## src/rtl/hanoi_pkg.sv

```systemverilog
// Shared Towers of Hanoi types: peg encoding, solver FSM states, default disc count.
package hanoi_pkg;

  typedef enum logic [1:0] {
    PEG_A = 2'd0,
    PEG_B = 2'd1,
    PEG_C = 2'd2
  } peg_e;

  typedef enum logic [1:0] {
    ST_IDLE = 2'd0,
    ST_RUN  = 2'd1,
    ST_DONE = 2'd2
  } state_e;

  localparam int NUM_DISCS_DEFAULT = 20;

  // Peg arithmetic modulo 3; k is 1 or 2.
  function automatic logic [1:0] peg_add(input logic [1:0] p, input logic [1:0] k);
    logic [2:0] s;
    s = {1'b0, p} + {1'b0, k};
    if (s >= 3'd3) s = s - 3'd3;
    return s[1:0];
  endfunction

endpackage

```

## src/rtl/hanoi_top_finder.sv

```systemverilog
// Priority encoder: smallest disc index resting on peg_i, or NUM_DISCS when the peg is empty.
// Purely combinational; no flow control.
module hanoi_top_finder
  import hanoi_pkg::*;
#(
  parameter int NUM_DISCS = NUM_DISCS_DEFAULT,
  parameter int DISC_W    = 5
) (
  input  logic [NUM_DISCS-1:0][1:0] discs_i,
  input  logic [1:0]                peg_i,
  output logic [DISC_W-1:0]         top_o
);

  // Scan from the largest index down so the lowest match wins.
  always_comb begin
    top_o = DISC_W'(NUM_DISCS);
    for (int i = NUM_DISCS - 1; i >= 0; i--) begin
      if (discs_i[i] == peg_i) top_o = DISC_W'(i);
    end
  end

endmodule

```

## src/rtl/hanoi_solver.sv

```systemverilog
// Iterative Towers of Hanoi solver (A->B): first move valid 1 cycle after start, one move per cycle,
// move held stable while move_ready is low. HANOI_SOLVER_CHECK_EN adds a sticky `illegal` output.
module hanoi_solver
  import hanoi_pkg::*;
#(
  parameter int NUM_DISCS = NUM_DISCS_DEFAULT,
  parameter int DISC_W    = 5
) (
  input  logic                 clock,
  input  logic                 reset,
  input  logic                 start,
  output logic                 move_valid,
  input  logic                 move_ready,
  output logic [1:0]           move_from,
  output logic [1:0]           move_to,
  output logic [DISC_W-1:0]    move_disc,
  output logic                 busy,
  output logic                 done,
  output logic [NUM_DISCS-1:0] move_count
`ifdef HANOI_SOLVER_CHECK_EN
  ,
  output logic                 illegal
`endif
);

  localparam bit ODD_N = (NUM_DISCS % 2) == 1;

  state_e                    state_q, state_d;
  logic [NUM_DISCS-1:0][1:0] disc_q, disc_d;
  logic [NUM_DISCS-1:0]      cnt_q, cnt_d;
  logic [NUM_DISCS-1:0]      cnt_inc;

  logic [DISC_W-1:0] top_a, top_b, top_c;
  logic [DISC_W-1:0] top_x, top_y, mv_disc;
  logic [1:0]        peg0, peg_x, peg_y, mv_from, mv_to;
  logic              accept, all_on_b;

  function automatic logic [DISC_W-1:0] pick_top(input logic [1:0] p,
                                                 input logic [DISC_W-1:0] ta,
                                                 input logic [DISC_W-1:0] tb,
                                                 input logic [DISC_W-1:0] tc);
    case (p)
      PEG_A:   return ta;
      PEG_B:   return tb;
      default: return tc;
    endcase
  endfunction

  hanoi_top_finder #(.NUM_DISCS(NUM_DISCS), .DISC_W(DISC_W)) u_top_a (
    .discs_i(disc_q), .peg_i(PEG_A), .top_o(top_a)
  );
  hanoi_top_finder #(.NUM_DISCS(NUM_DISCS), .DISC_W(DISC_W)) u_top_b (
    .discs_i(disc_q), .peg_i(PEG_B), .top_o(top_b)
  );
  hanoi_top_finder #(.NUM_DISCS(NUM_DISCS), .DISC_W(DISC_W)) u_top_c (
    .discs_i(disc_q), .peg_i(PEG_C), .top_o(top_c)
  );

  // Even move counts move disc 0 cyclically; odd counts make the only legal move between the other two pegs.
  always_comb begin
    peg0  = disc_q[0];
    peg_x = peg_add(peg0, 2'd1);
    peg_y = peg_add(peg0, 2'd2);
    top_x = pick_top(peg_x, top_a, top_b, top_c);
    top_y = pick_top(peg_y, top_a, top_b, top_c);
    if (!cnt_q[0]) begin
      mv_from = peg0;
      mv_to   = ODD_N ? peg_x : peg_y;
      mv_disc = '0;
    end else if (top_x < top_y) begin
      mv_from = peg_x;
      mv_to   = peg_y;
      mv_disc = top_x;
    end else begin
      mv_from = peg_y;
      mv_to   = peg_x;
      mv_disc = top_y;
    end
  end

  assign accept  = (state_q == ST_RUN) && move_ready;
  assign cnt_inc = cnt_q + NUM_DISCS'(1);

  always_comb begin
    state_d = state_q;
    disc_d  = disc_q;
    cnt_d   = cnt_q;
    case (state_q)
      ST_IDLE, ST_DONE: begin
        if (start) begin
          state_d = ST_RUN;
          disc_d  = '0;
          cnt_d   = '0;
        end
      end
      ST_RUN: begin
        if (accept) begin
          for (int i = 0; i < NUM_DISCS; i++) begin
            if (mv_disc == DISC_W'(i)) disc_d[i] = mv_to;
          end
          cnt_d = cnt_inc;
          if (&cnt_inc) state_d = ST_DONE;
        end
      end
      default: state_d = ST_IDLE;
    endcase
  end

  always_ff @(posedge clock) begin
    if (reset) begin
      state_q <= ST_IDLE;
      disc_q  <= '0;
      cnt_q   <= '0;
    end else begin
      state_q <= state_d;
      disc_q  <= disc_d;
      cnt_q   <= cnt_d;
    end
  end

  always_comb begin
    all_on_b = 1'b1;
    for (int i = 0; i < NUM_DISCS; i++) begin
      if (disc_q[i] != PEG_B) all_on_b = 1'b0;
    end
  end

  assign move_valid = (state_q == ST_RUN);
  assign busy       = (state_q == ST_RUN);
  assign done       = all_on_b;
  assign move_count = cnt_q;
  assign move_from  = move_valid ? mv_from : 2'd0;
  assign move_to    = move_valid ? mv_to   : 2'd0;
  assign move_disc  = move_valid ? mv_disc : '0;

`ifdef HANOI_SOLVER_CHECK_EN
  logic [DISC_W-1:0] src_top, dst_top;
  logic              illegal_q, illegal_d;

  always_comb begin
    src_top   = pick_top(mv_from, top_a, top_b, top_c);
    dst_top   = pick_top(mv_to, top_a, top_b, top_c);
    illegal_d = illegal_q;
    if (accept && ((src_top == DISC_W'(NUM_DISCS)) || (src_top >= dst_top))) illegal_d = 1'b1;
  end

  always_ff @(posedge clock) begin
    if (reset) illegal_q <= 1'b0;
    else       illegal_q <= illegal_d;
  end

  assign illegal = illegal_q;
`endif

endmodule

```

## config.mk

```make
export PLATFORM = ihp-sg13g2
export DESIGN_NAME = hanoi_solver
export DESIGN_NICKNAME = d
export VERILOG_FILES = /design/src/rtl/hanoi_pkg.sv /design/src/rtl/hanoi_top_finder.sv /design/src/rtl/hanoi_solver.sv
export SDC_FILE = /design/constraint.sdc
export NUM_CORES = 1
export LEC_CHECK = 0
export BUFFER_PORTS_ARGS = -buffer_cell sg13g2_buf_4
export CORE_MARGIN = 20
export CORE_UTILIZATION = 60
export CTS_CLUSTER_SIZE = 6
export DETAILED_ROUTE_END_ITERATION = 7
export PLACE_DENSITY = 0.86
export SYNTH_ARGS = -nofsm -noshare
export SYNTH_HDL_FRONTEND = slang
export SYNTH_HIERARCHICAL = 1
export SYNTH_SLANG_ARGS = --single-unit
```

## constraint.sdc

```tcl
create_clock -name clock -period 3.1 [get_ports clock]
set_input_delay 0.31 -clock clock [delete_from_list [all_inputs] [get_ports clock]]
set_output_delay 0.31 -clock clock [all_outputs]
set_load 0.05 [all_outputs]
```

==> metrics, run 1 <==
CTS tree=built; crit path cell chain=buf_1 > xor2_1 > nor2_1 > or2_1 > a21oi_1 > nand4_1 > a221oi_1 > buf_2 > nor2b_1 > a22oi_1 > and4_2 > nor4_2 > buf_2 > nor3_2 > buf_2 > o21ai_1 > a221oi_1 > nor2_1 > buf_8; Routability Congestion=0.516; Cell Pwr Density=204 mW/mm2; Starting Density=62.4%; Seq/Total Area, Yosys=25.4%; CTS root buf=buf_8; XOR/XNOR share of the synthesized area=~16%; placed inst area=0.0123 mm2; slew margin rel.=85.1%; Setup crit start kind=register; Netlist cell types=42; failing checks=fanout limit; total number of vias=about 6.4k; top cell type's share of synthesized area=25.4%; largest net degree at the start of global routing=17; CP Capture Type=primary output; I/O Pins=36; global-route wire length before repair=between 40000 and 50000 um; Clock Path Buffers=2; crit path from=disc_q[12]; height of the die=181 um; Max Slew Vio Count=0; chip width=181 um; RSZ-0062 raised after global routing=true; worst clock skew=0.00436 ns; Slowest cell on crit path=dfrbpq_2; #FFs+latches synth=a little over 60; DRT Wirelength=26000 um; max_cap viols=0; WL/cell=26.5 um; CTS sink count=62; Layout Cell Area excl Fill=0.0135 mm2; WP data arrival=2.71 ns; Simple-Gate Fraction of Synth Area=28.2%; largest family of logic cells by synthesized area=simple AND/OR/NAND/NOR gates; Worst-Skew Late Latency=0.29 ns; fin util=between 70% and 80%; most common flop cell mapped by yosys=dfrbpq_1; cell area after synthesis=0.0119 mm2; synthesis-to-layout area growth=12.7%; cell family with most CP delay=simple AND/OR/NAND/NOR gates; tap cells=0; worst setup margin=0.0773 ns; Layout Cells excl Fill=981; reg-to-reg critical path startpoint=disc_q[12]; post-DP HPWL=between 15000 and 20000 um; full die area=0.0328 mm2; clock transition at the registers of the reported paths=0.03 ns; Synthesis Warnings=6; mean post-synth cell area=about 14 um2; initial antenna violation count=0; mux contribution to synthesized area=about a tenth; status=complete, but fails checks; Final Critical Period=3.02 ns; IO Port Bufs=35; leakage power=444 nW; via-per-instance ratio=6.54; crit-path max FO=5; Tot Pwr=2.74 mW; CP bufs+invs=5; CP most frequent cell=buf_2; WP data required=between 2 and 3 ns; gr usage total=10.4%; dominant cell type by area after synthesis=dfrbpq_1; Std-Cell Rows=36; initial DRC count=536; Final nets=985; Mapped Cells=834; FMAX=331 MHz; pins over their fanout limit=1; ranking of synthesized cells by area=dfrbpq_1 25%, xnor2_1 11%, mux2_1 9.0%; GRT overflow=0; DR pass1 iterations=5; Detail Route Antenna Nets=0; part of the cycle the worst path needs=97.5%; share of cells above drive strength 1=12.4%; top-count cell post-synth=xnor2_1; dpl ws=0.123 ns; TritonCTS Buffers=17; worst-margin pin slew=0.374 ns; placed instance count=934; min-delay worst type=in -> reg; top post-synthesis cells by count=90 x xnor2_1, 81 x nand2_1, 78 x nor2_1; ant diodes=0; compound-cell area share of the yosys netlist=10.0%; hold_sp=move_ready; vias in the first global route=6158; H-tree depth=4; Final Hold Fails=0; VDD IR-drop max=approximately 3700 uV; cts hold-fix bufs=0; slowest stage delay, CP=0.23 ns; area of the core=0.0191 mm2; Remaining DRCs=0; Final Setup Violations=0; fillers=906; kind of critical path=reg -> out
-- tightest hold or removal path: cells and delay by family --
kind                   cells  cell delay [ns]
AO/OA/AOI/OAI              2             0.15
buffers and inverters      1             0.07
-- routing by layer --
| metal | vias up | routed length, um | GRT usage (%) |
|---|---|---|---|
| Metal1 | 3094 | - | - |
| Metal2 | 2974 | 13400 | 27.2 |
| Metal3 | 345 | 10400 | 15.1 |
| Metal4 | 2 | 2270 | 0.845 |
| Metal5 | - | 2 | 0 |
-- kinds of logic after synthesis --
logic type	after synthesis
AO/OA/AOI/OAI	116
XOR/XNOR	134
buffers and inverters	76
flip-flops	62
multiplexers	67
other	2
AND/OR/NAND/NOR	377
-- sequential cells by signal (all words and copies together), names as in the netlist --
name	cells
disc_q	38
move_count	20
peg0	2
state_q	2
-- final timing paths --
check,endpoint,slack (ns),cells past startpoint
worst max-delay path,move_from[0],0.08,19
worst min-delay path,state_q[0],0.28,3
worst max register to register,peg0[0],0.31,18
worst min register to register,state_q[1],0.34,2
-- cells in the final DEF (no fill, tap or decap), drive strengths merged, types with 5 or more instances in the layout --
| cell | n |
|---|---|
| o21ai | 36 |
| a21o | 5 |
| nand3 | 30 |
| tiehi | 66 |
| a21oi | 36 |
| mux2 | 67 |
| or3 | 9 |
| buf | 124 |
| nor2b | 31 |
| xnor2 | 90 |
| nor3 | 11 |
| nand2 | 81 |
| and2 | 60 |
| nand3b | 8 |
| tielo | 8 |
| dfrbpq | 62 |
| nand4 | 14 |
| a221oi | 15 |
| a22oi | 24 |
| inv | 27 |
| nor2 | 79 |
| nor4 | 12 |
| nand2b | 18 |
| or2 | 10 |
| xor2 | 44 |
| or4 | 5 |
| and3 | 6 |
-- layout make-up --
cell class	instances	area (um2)	area share, %
Sequential cell	62	3070	22.8
Clock buffer	17	749	5.57
Multi-Input combinational cell	694	7820	58.1
Timing Repair Buffer	107	1140	8.44
Clock inverter	2	10.9	0.0809
Tie cell	74	537	3.99
Inverter	25	136	1.01
-- what timing repair did --
item | in CTS | in global routing
setup buffers | 5 | 23
endpoints found under the setup margin | 4 | 20
resized for setup | 3 | 41
pin swaps | 3 | 21
-- per-stage QoR --
| stage | TNS (ns) | hold WS [ns] |
|---|---|---|
| global placement | 0 | 0.304 |
| finish | 0 | 0.280 |
| detailed placement | 0 | 0.321 |
| CTS | 0 | 0.265 |
| floorplan | 0 | 0.288 |
| global route | -0.477 | 0.266 |
-- power breakdown --
part | internal [mW] | switching (mW)
Combinational | 0.259 | 0.313
Sequential | 1.10 | 0.00977
Clock | 0.772 | 0.294
Power figures use the tool's default switching activity.
==> run 2, diff against run 1 <==
Clock period 3.1 ns to 3.8 ns, I/O delays scaled along.
==> metrics, run 2 (same netlist as run 1, synthesis figures left out) <==
IO Port Bufs=35 (unchanged); kind of critical path=reg -> out; Final nets=946 (-4.0%); full die area=0.0328 mm2 (unchanged); tap cells=0 (unchanged); H-tree depth=4 (unchanged); status=complete, but fails checks; crit-path max FO=8 (+3); Clock Path Buffers=2 (unchanged); initial antenna violation count=0 (unchanged); Cell Pwr Density=168 mW/mm2 (-18%); grt Metal2 use=26.8% (-0.42 points); worst setup margin=0.355 ns (+0.277 ns); Routability Congestion=0.517 (+0.27%); Worst-Skew Late Latency=0.30 ns (about the same); Max Slew Vio Count=0 (unchanged); Starting Density=62.4% (unchanged); clock transition at the registers of the reported paths=0.03 ns (about the same); post-cts gate resize count=0 (-3); cts hold-fix bufs=0 (unchanged); fillers=961 (+6.1%); RSZ-0062 raised after global routing=false; post-DP HPWL=19300 um (-2.5%); register with the most flip-flops=disc_q; Metal3 Use GR=14.6% (-0.52 points); most common cell after layout, fill and taps aside=xnor2_1; FMAX=between 200 and 300 MHz; worst-margin pin slew=0.410 ns (+0.0357 ns); CTS sink count=62 (unchanged); global-route wire length before repair=39000 um (-2.7%); largest net degree at the start of global routing=17 (unchanged); Layout Cell Area excl Fill=0.0130 mm2 (-3.7%); Detail Route Antenna Nets=0 (unchanged); CTS tree=built; height of the die=181 um (unchanged); I/O Pins=36 (unchanged); placed inst area=0.0122 mm2 (-1.2%); DRT Wirelength=24500 um (-5.7%); part of the cycle the worst path needs=90.7%; VDD IR-drop max=4750 uV (+27%); TritonCTS Buffers=17 (unchanged); DR pass1 iterations=4 (-1); Metal4 Usage GRT=0.886% (+0.041 points); Final Hold Fails=0 (unchanged); slew margin rel.=83.7% (-1.4 points); vias in the first global route=5759 (-6.5%); share of cells above drive strength 1=8.17% (-4.3 points); failing checks=fanout limit; multi-input combinational cell area=0.00774 mm2 (-0.97%); Std-Cell Rows=36 (unchanged); ant diodes=0 (unchanged); via-per-instance ratio=6.43 (-1.7%); total number of vias=6058 (-5.6%); Tot Pwr=2.18 mW (-21%); worst clock skew=0.00964 ns (+0.00528 ns); dpl ws=0.624 ns (+0.501 ns); Final Critical Period=3.45 ns; GR peak layer=Metal2; Register Area=0.00304 mm2 (-1.2%); number of flip-flops in the largest register=38 (unchanged); GRT overflow=0 (unchanged); synthesis-to-layout area growth=8.57%; WP data required=3.42 ns (+0.63 ns); most frequent cells in the layout=90 x xnor2_1, 81 x nand2_1, 78 x nor2_1, 66 x tiehi, 62 x dfrbpq_1; area of the core=0.0191 mm2 (unchanged); initial DRC count=390 (-27%); max_cap viols=0 (unchanged); Final Setup Violations=0 (unchanged); CP Capture Type=primary output; leakage power=459 nW (+3.3%); Setup crit start kind=register; gr usage total=10.2% (-0.23 points); pins over their fanout limit=1 (unchanged); chip width=181 um (unchanged); setup_tns=0 ns (unchanged); Remaining DRCs=0 (unchanged); min-delay worst type=in -> reg; fin util=67.8% (-2.6 points); CTS root buf=buf_8; WP data arrival=3.07 ns (+0.36 ns); WL/cell=26.0 um (-1.8%)
-- run 2: report_power, final --
| group | total, mW | internal (mW) | switching [mW] |
|---|---|---|---|
| sequential | 0.900 | 0.892 | 0.00812 |
| clock | 0.872 | 0.630 | 0.242 |
| combinational | 0.407 | 0.169 | 0.238 |
-- run 2: repair_timing --
item,CTS,global route
hold endpoints to repair,0,0
setup buffers,0,1
endpoints found under the setup margin,0,1
-- run 2: metal layers --
metal   routed length (um)  share of wire, %
Metal5                   0                 0
Metal4                1610               6.5
Metal2               12900                53
Metal3                9960                41
-- run 2: final cells by class --
type                       instances  area share (%)
tie                               74            4.14
multi-input combinational        694            59.7
sequential                        62            23.4
inverter                          25            1.05
clock buffer                      17            5.78
timing repair buffer              68            5.83
clock inverter                     2          0.0839
-- run 2: final timing paths --
path	slack, ns	end	from	cells past startpoint
max	0.35	move_to[0]	disc_q[9]	15
min	0.26	disc_q[11]	reset	2
max reg2reg	0.51	disc_q[31]	disc_q[34]	15
min reg2reg	0.32	state_q[1]	state_q[1]	2
-- run 2: critical path, stage by stage, from the launching register on --
cell and delay, ns:
dfrbpq_1 0.25, xor2_1 0.15, nor2_1 0.08, or2_1 0.15, or3_1 0.19, nor3_1 0.25
mux2_2 0.20, mux2_1 0.21, o21ai_1 0.09, a221oi_1 0.35, buf_1 0.25, or4_2 0.16
nand4_1 0.12, buf_4 0.12, and2_1 0.09, buf_4 0.11
-- run 2: stage by stage --
stage	hold slack, ns	instances
final	0.258	942
after global routing	0.258	942
after CTS	0.248	941
after detailed placement	0.311	922
after global placement	0.309	922
after floorplan	0.288	906
==> run 3, diff against run 2 <==
Settings changed: CORE_ASPECT_RATIO set to 1.1, CORE_UTILIZATION 60 to 58, PLACE_DENSITY 0.86 to 0.87, SKIP_LAST_GASP set to 1.
Clock period 3.8 ns to 3 ns, I/O delays scaled along.
==> metrics, run 3 (same netlist as run 1, synthesis figures left out) <==
status=complete, but fails checks; failing checks=fanout limit, setup timing; TritonCTS Buffers=17 (unchanged); Std-Cell Rows=39 (+8.3%); CTS tree=built; IO Port Bufs=35 (unchanged); register with the most flip-flops=disc_q; area of the core=0.0201 mm2 (+5.0%); I/O Pins=36 (unchanged); Final Critical Period=between 3 and 4 ns; gr usage total=10.0% (-0.15 points); max_cap viols=0 (unchanged); most common cell after layout, fill and taps aside=xnor2_1; CP Capture Type=primary output; slowest stage delay, CP=0.30 ns (-0.05 ns); Slowest cell on crit path=nor4_2; kind of critical path=reg -> out; H-tree depth=4 (unchanged); sw frac=22.7% (+0.36 points); worst-margin pin slew=0.409 ns (-0.000466 ns); number of flip-flops in the largest register=38 (unchanged); leakage power=503 nW (+9.8%); placed instance count=933 (+1.2%); Max Slew Vio Count=0 (unchanged); Routability Congestion=0.550 (+6.3%); height of the die=191 um (+5.2%); Detail Route Antenna Nets=0 (unchanged); Hold Slack=0.172 ns (-0.0858 ns); Starting Density=59.4% (-3.0 points); Clock Path Buffers=2 (unchanged); WP data required=2.70 ns (-0.72 ns); DRT Wirelength=25400 um (+3.6%); Final Setup Violations=4 (+4); GRT overflow=0 (unchanged); RSZ-0062 raised after global routing=true; CTS sink count=62 (unchanged); share of cells above drive strength 1=13.8% (+5.6 points); total number of vias=6368 (+5.1%); Setup crit start kind=register; initial antenna violation count=0 (unchanged); part of the cycle the worst path needs=101%; Layout Cells excl Fill=985 (+4.6%); NetSw=647 uW (+33%); largest net degree at the start of global routing=17 (unchanged); full die area=0.0337 mm2 (+2.7%); crit-path max FO=7 (-1); vias in the first global route=5885 (+2.2%); Cell Pwr Density=210 mW/mm2 (+25%); sequential power share=40.1% (-1.2 points); via-per-instance ratio=6.46 (+0.53%); post-DP HPWL=19400 um (+0.30%); cts hold-fix bufs=0 (unchanged); ant diodes=0 (unchanged); tap cells=0 (unchanged); setup_tns=-0.0645 ns (-0.0645 ns); synthesis-to-layout area growth=13.4%; min-delay worst type=in -> reg; WL/cell=25.8 um (-0.94%); chip width=177 um (-2.4%); worst setup margin=-0.0241 ns (-0.379 ns); global-route wire length before repair=38700 um (-0.81%); clock transition at the registers of the reported paths=0.03 ns (about the same); worst clock skew=0.00465 ns (-0.00499 ns); crit path cell chain=xnor2_1 > buf_1 > a22oi_1 > and2_1 > a221oi_1 > o21ai_1 > a21oi_1 > mux2_2 > mux2_1 > and3_2 > nor4_2 > buf_2 > or4_1 > nand4_1 > nor2_2 > buf_8; fin util=67.4% (-0.38 points); initial DRC count=629 (+61%); slew margin rel.=83.7% (about the same); Worst-Skew Late Latency=0.29 ns (about the same); WP data arrival=2.72 ns (-0.35 ns); most frequent cells in the layout=90 x xnor2_1, 75 x nand2_1, 74 x nor2_1, 66 x tiehi, 65 x buf_1; Final Hold Fails=0 (unchanged); pins over their fanout limit=1 (unchanged); DR pass1 iterations=4 (unchanged); VDD IR-drop max=3110 uV (-35%); CTS root buf=buf_8; combinational power share=21.2% (+2.5 points); Remaining DRCs=0 (unchanged); FMAX=331 MHz; power share of the clock group=38.7% (-1.3 points); internal power=2.20 mW (+30%); Final nets=989 (+4.5%)
run 3: through the flow:
step                      worst slack, ns  instance area (um2)  power (mW)
after floorplan                     0.304                12500        1.61
after global placement              0.198                12300        1.64
after detailed placement            0.159                12300        1.65
after CTS                          0.0149                13200        2.78
after global routing               -0.239                13500        2.93
final                             -0.0241                13500        2.84
run 3: layout make-up:
cell class                 instances  area [um2]
multi-input combinational        694        7890
inverter                          25         136
clock inverter                     2        10.9
fill                             954        6550
tie                               74         537
timing repair buffer             111        1150
sequential                        62        3070
clock buffer                      17         749
run 3: critical path, delay by kind of cell, from the launching register on:
family	cells	cell delay, ns
DFF	1	0.22
buffers and inverters	3	0.36
muxes	2	0.30
xor gates and xnor gates	1	0.11
and+or+nand+nor	6	0.95
AOI/OAI and AO/OA	4	0.49
run 3: repair_timing:
| action | 4_1_cts | 5_1_grt |
|---|---|---|
| endpoints found under the setup margin | 8 | 38 |
| setup buffers | 16 | 18 |
| pin swaps | 15 | 28 |
| resized for setup | 23 | 38 |
run 3: power groups by stage:
stage / Clock [mW] / Sequential, mW / Combinational [mW]
3_3_place_gp: 0 / 1.15 / 0.493
3_5_place_dp: 0 / 1.15 / 0.502
4_1_cts: 1.11 / 1.14 / 0.529
6_report: 1.10 / 1.14 / 0.602
2_1_floorplan: 0 / 1.15 / 0.462
5_1_grt: 1.15 / 1.14 / 0.645
run 3: layer usage:
layer / vias up / routed length, um / GRT usage, %
Metal1: 3102 / - / -
Metal2: 2902 / 13100 / 27.2
Metal3: 362 / 9900 / 13.9
Metal4: 2 / 2370 / 0.715
Metal5: - / 1 / 0
run 3: worst paths after layout:
kind,startpoint,to,slack (ns),depth (start not counted)
min reg2reg,state_q[1],state_q[1],0.32,2
min,reset,disc_q[12],0.17,2
max,disc_q[22],move_to[1],-0.02,16
max reg2reg,disc_q[22],disc_q[15],0.12,18
